<file path="src/rtl/seq_110110_moore_detector.sv">
// seq_110110_moore_detector
// Moore FSM that flags the serial pattern 110110 on x (oldest bit first),
// overlapping matches included. y is high for the cycle the FSM sits in the
// match state.
// Optional build macro: SEQ_DET_COUNT_EN adds an 8-bit saturating match
// counter on port count. Without it, count and its logic are absent.
module seq_110110_moore_detector (
    input  logic       clk,
    input  logic       rst_n,
    input  logic       x,
    output logic       y
`ifdef SEQ_DET_COUNT_EN
    ,
    output logic [7:0] count
`endif
);

    // State n holds the longest matched prefix of length n; S6 is the full match.
    typedef enum logic [2:0] {
        S0 = 3'd0,
        S1 = 3'd1,
        S2 = 3'd2,
        S3 = 3'd3,
        S4 = 3'd4,
        S5 = 3'd5,
        S6 = 3'd6
    } state_t;

    state_t state_q, state_d;
    logic   y_q;

    // Next-state logic: on a mismatch, fall back to the longest suffix that is still a prefix.
    always_comb begin
        state_d = S0;
        case (state_q)
            S0:      state_d = x ? S1 : S0;
            S1:      state_d = x ? S2 : S0;
            S2:      state_d = x ? S2 : S3;
            S3:      state_d = x ? S4 : S0;
            S4:      state_d = x ? S5 : S0;
            S5:      state_d = x ? S2 : S6;
            S6:      state_d = x ? S4 : S0;   // keep trailing 1101 for overlap
            default: state_d = S0;            // unused encoding 7 recovers to idle
        endcase
    end

`ifdef SEQ_DET_COUNT_EN
    logic [7:0] count_q;

    // State, registered detect flag and saturating match counter.
    always_ff @(posedge clk or negedge rst_n) begin
        if (!rst_n) begin
            state_q <= S0;
            y_q     <= 1'b0;
            count_q <= 8'd0;
        end else begin
            state_q <= state_d;
            y_q     <= (state_d == S6);
            if (state_d == S6 && count_q != 8'hFF)
                count_q <= count_q + 8'd1;
        end
    end

    assign count = count_q;
`else
    // State and registered detect flag; y mirrors "state is S6" with no path from x.
    always_ff @(posedge clk or negedge rst_n) begin
        if (!rst_n) begin
            state_q <= S0;
            y_q     <= 1'b0;
        end else begin
            state_q <= state_d;
            y_q     <= (state_d == S6);
        end
    end
`endif

    assign y = y_q;

endmodule

</file>
<file path="config.mk">
export PLATFORM = ihp-sg13g2
export DESIGN_NAME = seq_110110_moore_detector
export DESIGN_NICKNAME = d
export VERILOG_FILES = /design/src/rtl/seq_110110_moore_detector.sv
export SDC_FILE = /design/constraint.sdc
export NUM_CORES = 1
export LEC_CHECK = 0
export BUFFER_PORTS_ARGS = -buffer_cell sg13g2_buf_2
export CAP_MARGIN = 40
export CORE_AREA = 18 18 81 84
export DETAILED_ROUTE_END_ITERATION = 7
export DIE_AREA = 0 0 99 102
export HOLD_SLACK_MARGIN = 0.02
export SYNTH_ARGS = -nofsm -noshare
export SYNTH_HDL_FRONTEND = slang
export SYNTH_SLANG_ARGS = --single-unit
export TNS_END_PERCENT = 30
</file>
<file path="constraint.sdc">
create_clock -name clk -period 0.97 [get_ports clk]
set_input_delay 0.097 -clock clk [delete_from_list [all_inputs] [get_ports clk]]
set_output_delay 0.097 -clock clk [all_outputs]
set_load 0.01 [all_outputs]
</file>
Word-level counts from Yosys, hierarchy flattened
Index checks and enable logic that the tools add are counted.

Flip-flop bits (word level): 4. Bits in latches: 0. RAM bits: 0. Bits in read-only memories: 0. Input bits: 3. Output and inout bits: 1. Word-level logic and storage cells: 18. Memories: 0.

Add/sub/neg operators: 0. $mul: 0. Divide/modulo/power cells: 0. Order comparisons: 0. Equal/unequal tests: 7. Shift operators: 0. Muxes and demuxes: 7. Bitwise gates (word level): 0. Reductions and logical operators: 2.

Operators with widths (count): 3-bit case mux with 6 select lines (1); 3-bit equality test, second input constant (4); 3-bit 2-to-1 mux (3); 3-bit by 2-bit equality test with 1-bit output, second input constant (2); 3-bit by 1-bit equality test with 1-bit output, second input constant (1); 3-bit zero test (1); 1-bit 2-to-1 mux (2); 2-bit 2-to-1 mux (1); 2-bit OR reduction (1).

Logic depth before layout (Yosys ltp)
Word-level depth: 4. Depth in mapped cells: 3. Depth with buffers taken out: 3.

Worst setup path before layout
No wires, ideal clock.

Path type: register -> register. From: reg state_q[1]. To: reg state_q[2]. Setup time: 117 ps. Arrival time: 470 ps. Data required time: 853 ps. Path slack: 383 ps. Cell stages (with the launch flop): 4. Cell sequence: dfrbpq_1 > nand2b_1 > o21ai_1 > a21o_1.

Longest elaborated chain between the ends: 3. Elaborated cells between the ends (all ways): 9. Classes of those cells: eq/ne: 6; mux: 1; reduce/logical: 2.

RTL lines: start: declaration (line 29) `state_t state_q, state_d;`; start signal: assignment (line 72) `state_q <= state_d;`; 3-bit equality test / 3-bit by 2-bit equality test with 1-bit output (equally long branches) (line 35) `case (state_q)`; 2-bit OR reduction (no line); 3-bit case mux with 6 select lines * (line 35); net state_d[2] (line 29).

The timed path passes the listed nets; every way through them passes the cells marked *.

Final worst setup path
Same ends and word-level chain as after synthesis.

==> implementation parameters <==
Parameter                              Value

Run status
  Result of the run    finished clean

Global routing
  Pin count of the biggest net entering global routing    6
  Initial antenna violation count    0
  Fraction of Metal2 tracks used by global routing    1.88%
  GRT Total Usage    0.928%
  Global Route Metal3 Usage    1.82%
  Metal4 routing resource usage after global routing    0%
  Vias in the first global route    144
  Global-route wire length before repair    828 µm
  Highest-utilization routing layer at the global route stage    Metal2
  Remaining global-route overflow    0

Critical path
  Critical Path AT    660 ps
  Critical path launch point type    flip-flop
  Crit Reg-Reg Startpoint    state_q[1]
  Crit path launch    state_q[1]
  Required arrival time at the worst endpoint    990 ps
  CP Cell Sequence    nand2b_1 > o21ai_1 > a21o_1
  Largest stage delay on the critical path    230 ps
  Largest fanout on the critical path    5
  Setup Crit Path Kind    reg -> reg
  Slowest-stage cell, CP    sg13g2_dfrbpq_1
  Sort of element at the end of the critical path    flip-flop

Pwr
  Peak supply drop    0.517 mV
  Power after layout    0.517 mW
  Ratio of total power to cell area    1360 nW/µm²
  Static Leakage    227 nW

Final layout
  Number of antenna cells inserted    0
  Fraction of final layout cells sized beyond drive strength 1    40.9%
  Non-filler cells in the finished layout    22
  Post-route cell area    379 µm²
  Area growth syn-to-layout    16.8%
  Post-layout net count    27

Timing
  Worst relative slew slack    95.1%
  Worst clock skew    2.18 ps
  Final min period    642 ps
  Final number of setup-violating endpoints    0
  Maximum operating frequency    1.56 GHz
  Count of final hold-check violations    0
  TNS Setup    0 ps
  Pins over their fanout limit    0
  Max Transition Viols Final    0
  Post-Route Hold Slack    133 ps
  Final period util    66.2%
  Setup repair after global routing missed its margin    no
  Slew of the pin with the lowest slew margin    123 ps

Die
  Ports placed on the boundary    4
  Die outline height    102 µm
  Die Span X    99 µm
  Tapcell count    0
  CORE AREA    4010 µm²
  Row cnt    17
  Die area    10100 µm²
  Starting utilization of the core area    8.10%

Place
  I/O Buffers    3
  Total placed cells including tap cells    19
  Gp weighted congestion    0.439
  Dpl cell area    352 µm²

Clock tree
  Max Buffers Root-to-Sink    2
  Root buffer cell    sg13g2_buf_2
  Count of hold-fix buffers inserted at cts    0
  Post-CTS Resized    0
  Max H-tree Level    1
  TritonCTS Buffers    3
  CTS tree    built
  Number of buffers inserted by post-CTS setup repair    0
  Sinks on the clock net    4
  Worst-path clk slew    30 ps
  Insertion delay to the later sink of the worst-skew pair    130 ps

Routing
  Starting DRT DRC Count    5
  Wirelength, routed    502 µm
  Wire length per cell after detailed routing    22.8 µm
  Via count of the routed design    136
  # DRC    0
  Metal4 WL post-DR    12 µm
  Post-detailed-route via-to-cell ratio    6.18
  DRT Pass-1 Iters    3
  Metal2 wire length    204 µm
  Metal3 wire len    285 µm
  Antenna-violating nets left    0

Synthesis
  Library cell with the highest instance count after synthesis    sg13g2_dfrbpq_1
  Gate count of the mapped netlist    16
  Yosys top cell by area    sg13g2_dfrbpq_1
  Leading post-synthesis cells by instance count    4 x sg13g2_dfrbpq_1, 3 x sg13g2_o21ai_1, 2 x sg13g2_nand2b_1
  Top cell type's share of synthesized area    60.3%
  Distinct cell type count after synthesis    10
  Syn_nets    19
  Number of synthesized register bits    4
  Portion of the post-synthesis area used by sequential elements    60.3%
  Flip-flop cell with the highest count after synthesis    sg13g2_dfrbpq_1
  Synthesized area per cell    20.3 µm²
  Yosys warns    1
  Post-Synthesis Cell Area    325 µm²
  Area contributors post-synth    sg13g2_dfrbpq_1 60%, sg13g2_o21ai_1 8.4%, sg13g2_nor4_2 6.7%

Worst hold path
  Path type of the worst min-delay path    in -> reg
  Launch instance of the worst min-delay path    x

Run
  Count of max-cap constraint violations    0
-- placed cells by master (no fill, tap or decap), drive strengths merged --
cell / instances
buf: 6
dfrbpq: 4
o21ai: 3
nand2b: 2
inv: 2
mux2: 1
nor2: 1
nand3: 1
nor4: 1
a21o: 1
-- logic make-up after synthesis --
group / Yosys count / share of synthesized area (%)
muxes: 1 / 6.15
AOI/OAI and AO/OA: 4 / 12.3
DFF: 4 / 60.3
buffers and inverters: 2 / 3.91
and+or+nand+nor: 5 / 17.3
-- routing by layer --
| metal | up-vias | share of wire, % |
|---|---|---|
| Metal2 | 64 | 41 |
| Metal3 | 2 | 57 |
| Metal4 | 0 | 2.4 |
| Metal5 | - | 0 |
| Metal1 | 70 | - |
-- stage by stage --
stage	worst slack (ps)	utilization, %
detailed placement	331	8.78
finish	328	9.46
floorplan	383	-
CTS	327	9.46
global route	267	9.46
global placement	353	8.78
-- worst paths after layout --
check / slack [ps] / endpoint / cells after the start
worst max-delay path: 330 / state_q[2] / 3
worst min-delay path: 130 / y / 2
worst max register to register: 330 / state_q[2] / 3
worst min register to register: 300 / state_q[0] / 1
max in group asynchronous: 790 / state_q[1] / 1
min in group asynchronous: 160 / state_q[2] / 1
-- flip-flops by register name, indices dropped and copies added (netlist names) --
register	flops
state_q	3
y	1
-- cell type report --
class | instances | area [µm²]
fillers | 308 | 3630
flip-flops and latches | 4 | 196
multi-input cells | 10 | 116
clock buffers | 3 | 27.2
repair buffers | 3 | 27.2
inverters | 2 | 12.7
-- power by group --
group	switching, mW	internal [mW]	total [mW]
Sequential	0.0352	0.293	0.329
Clock	0.0392	0.0602	0.0996
Combinational	0.0409	0.0484	0.0893
-- worst max-delay path, delay by kind of cell (launching register included) --
family | cells | cell delay, ps
AOI/OAI and AO/OA | 2 | 200
DFF | 1 | 230
and+or+nand+nor | 1 | 100
(Power assumes the default switching activity.)
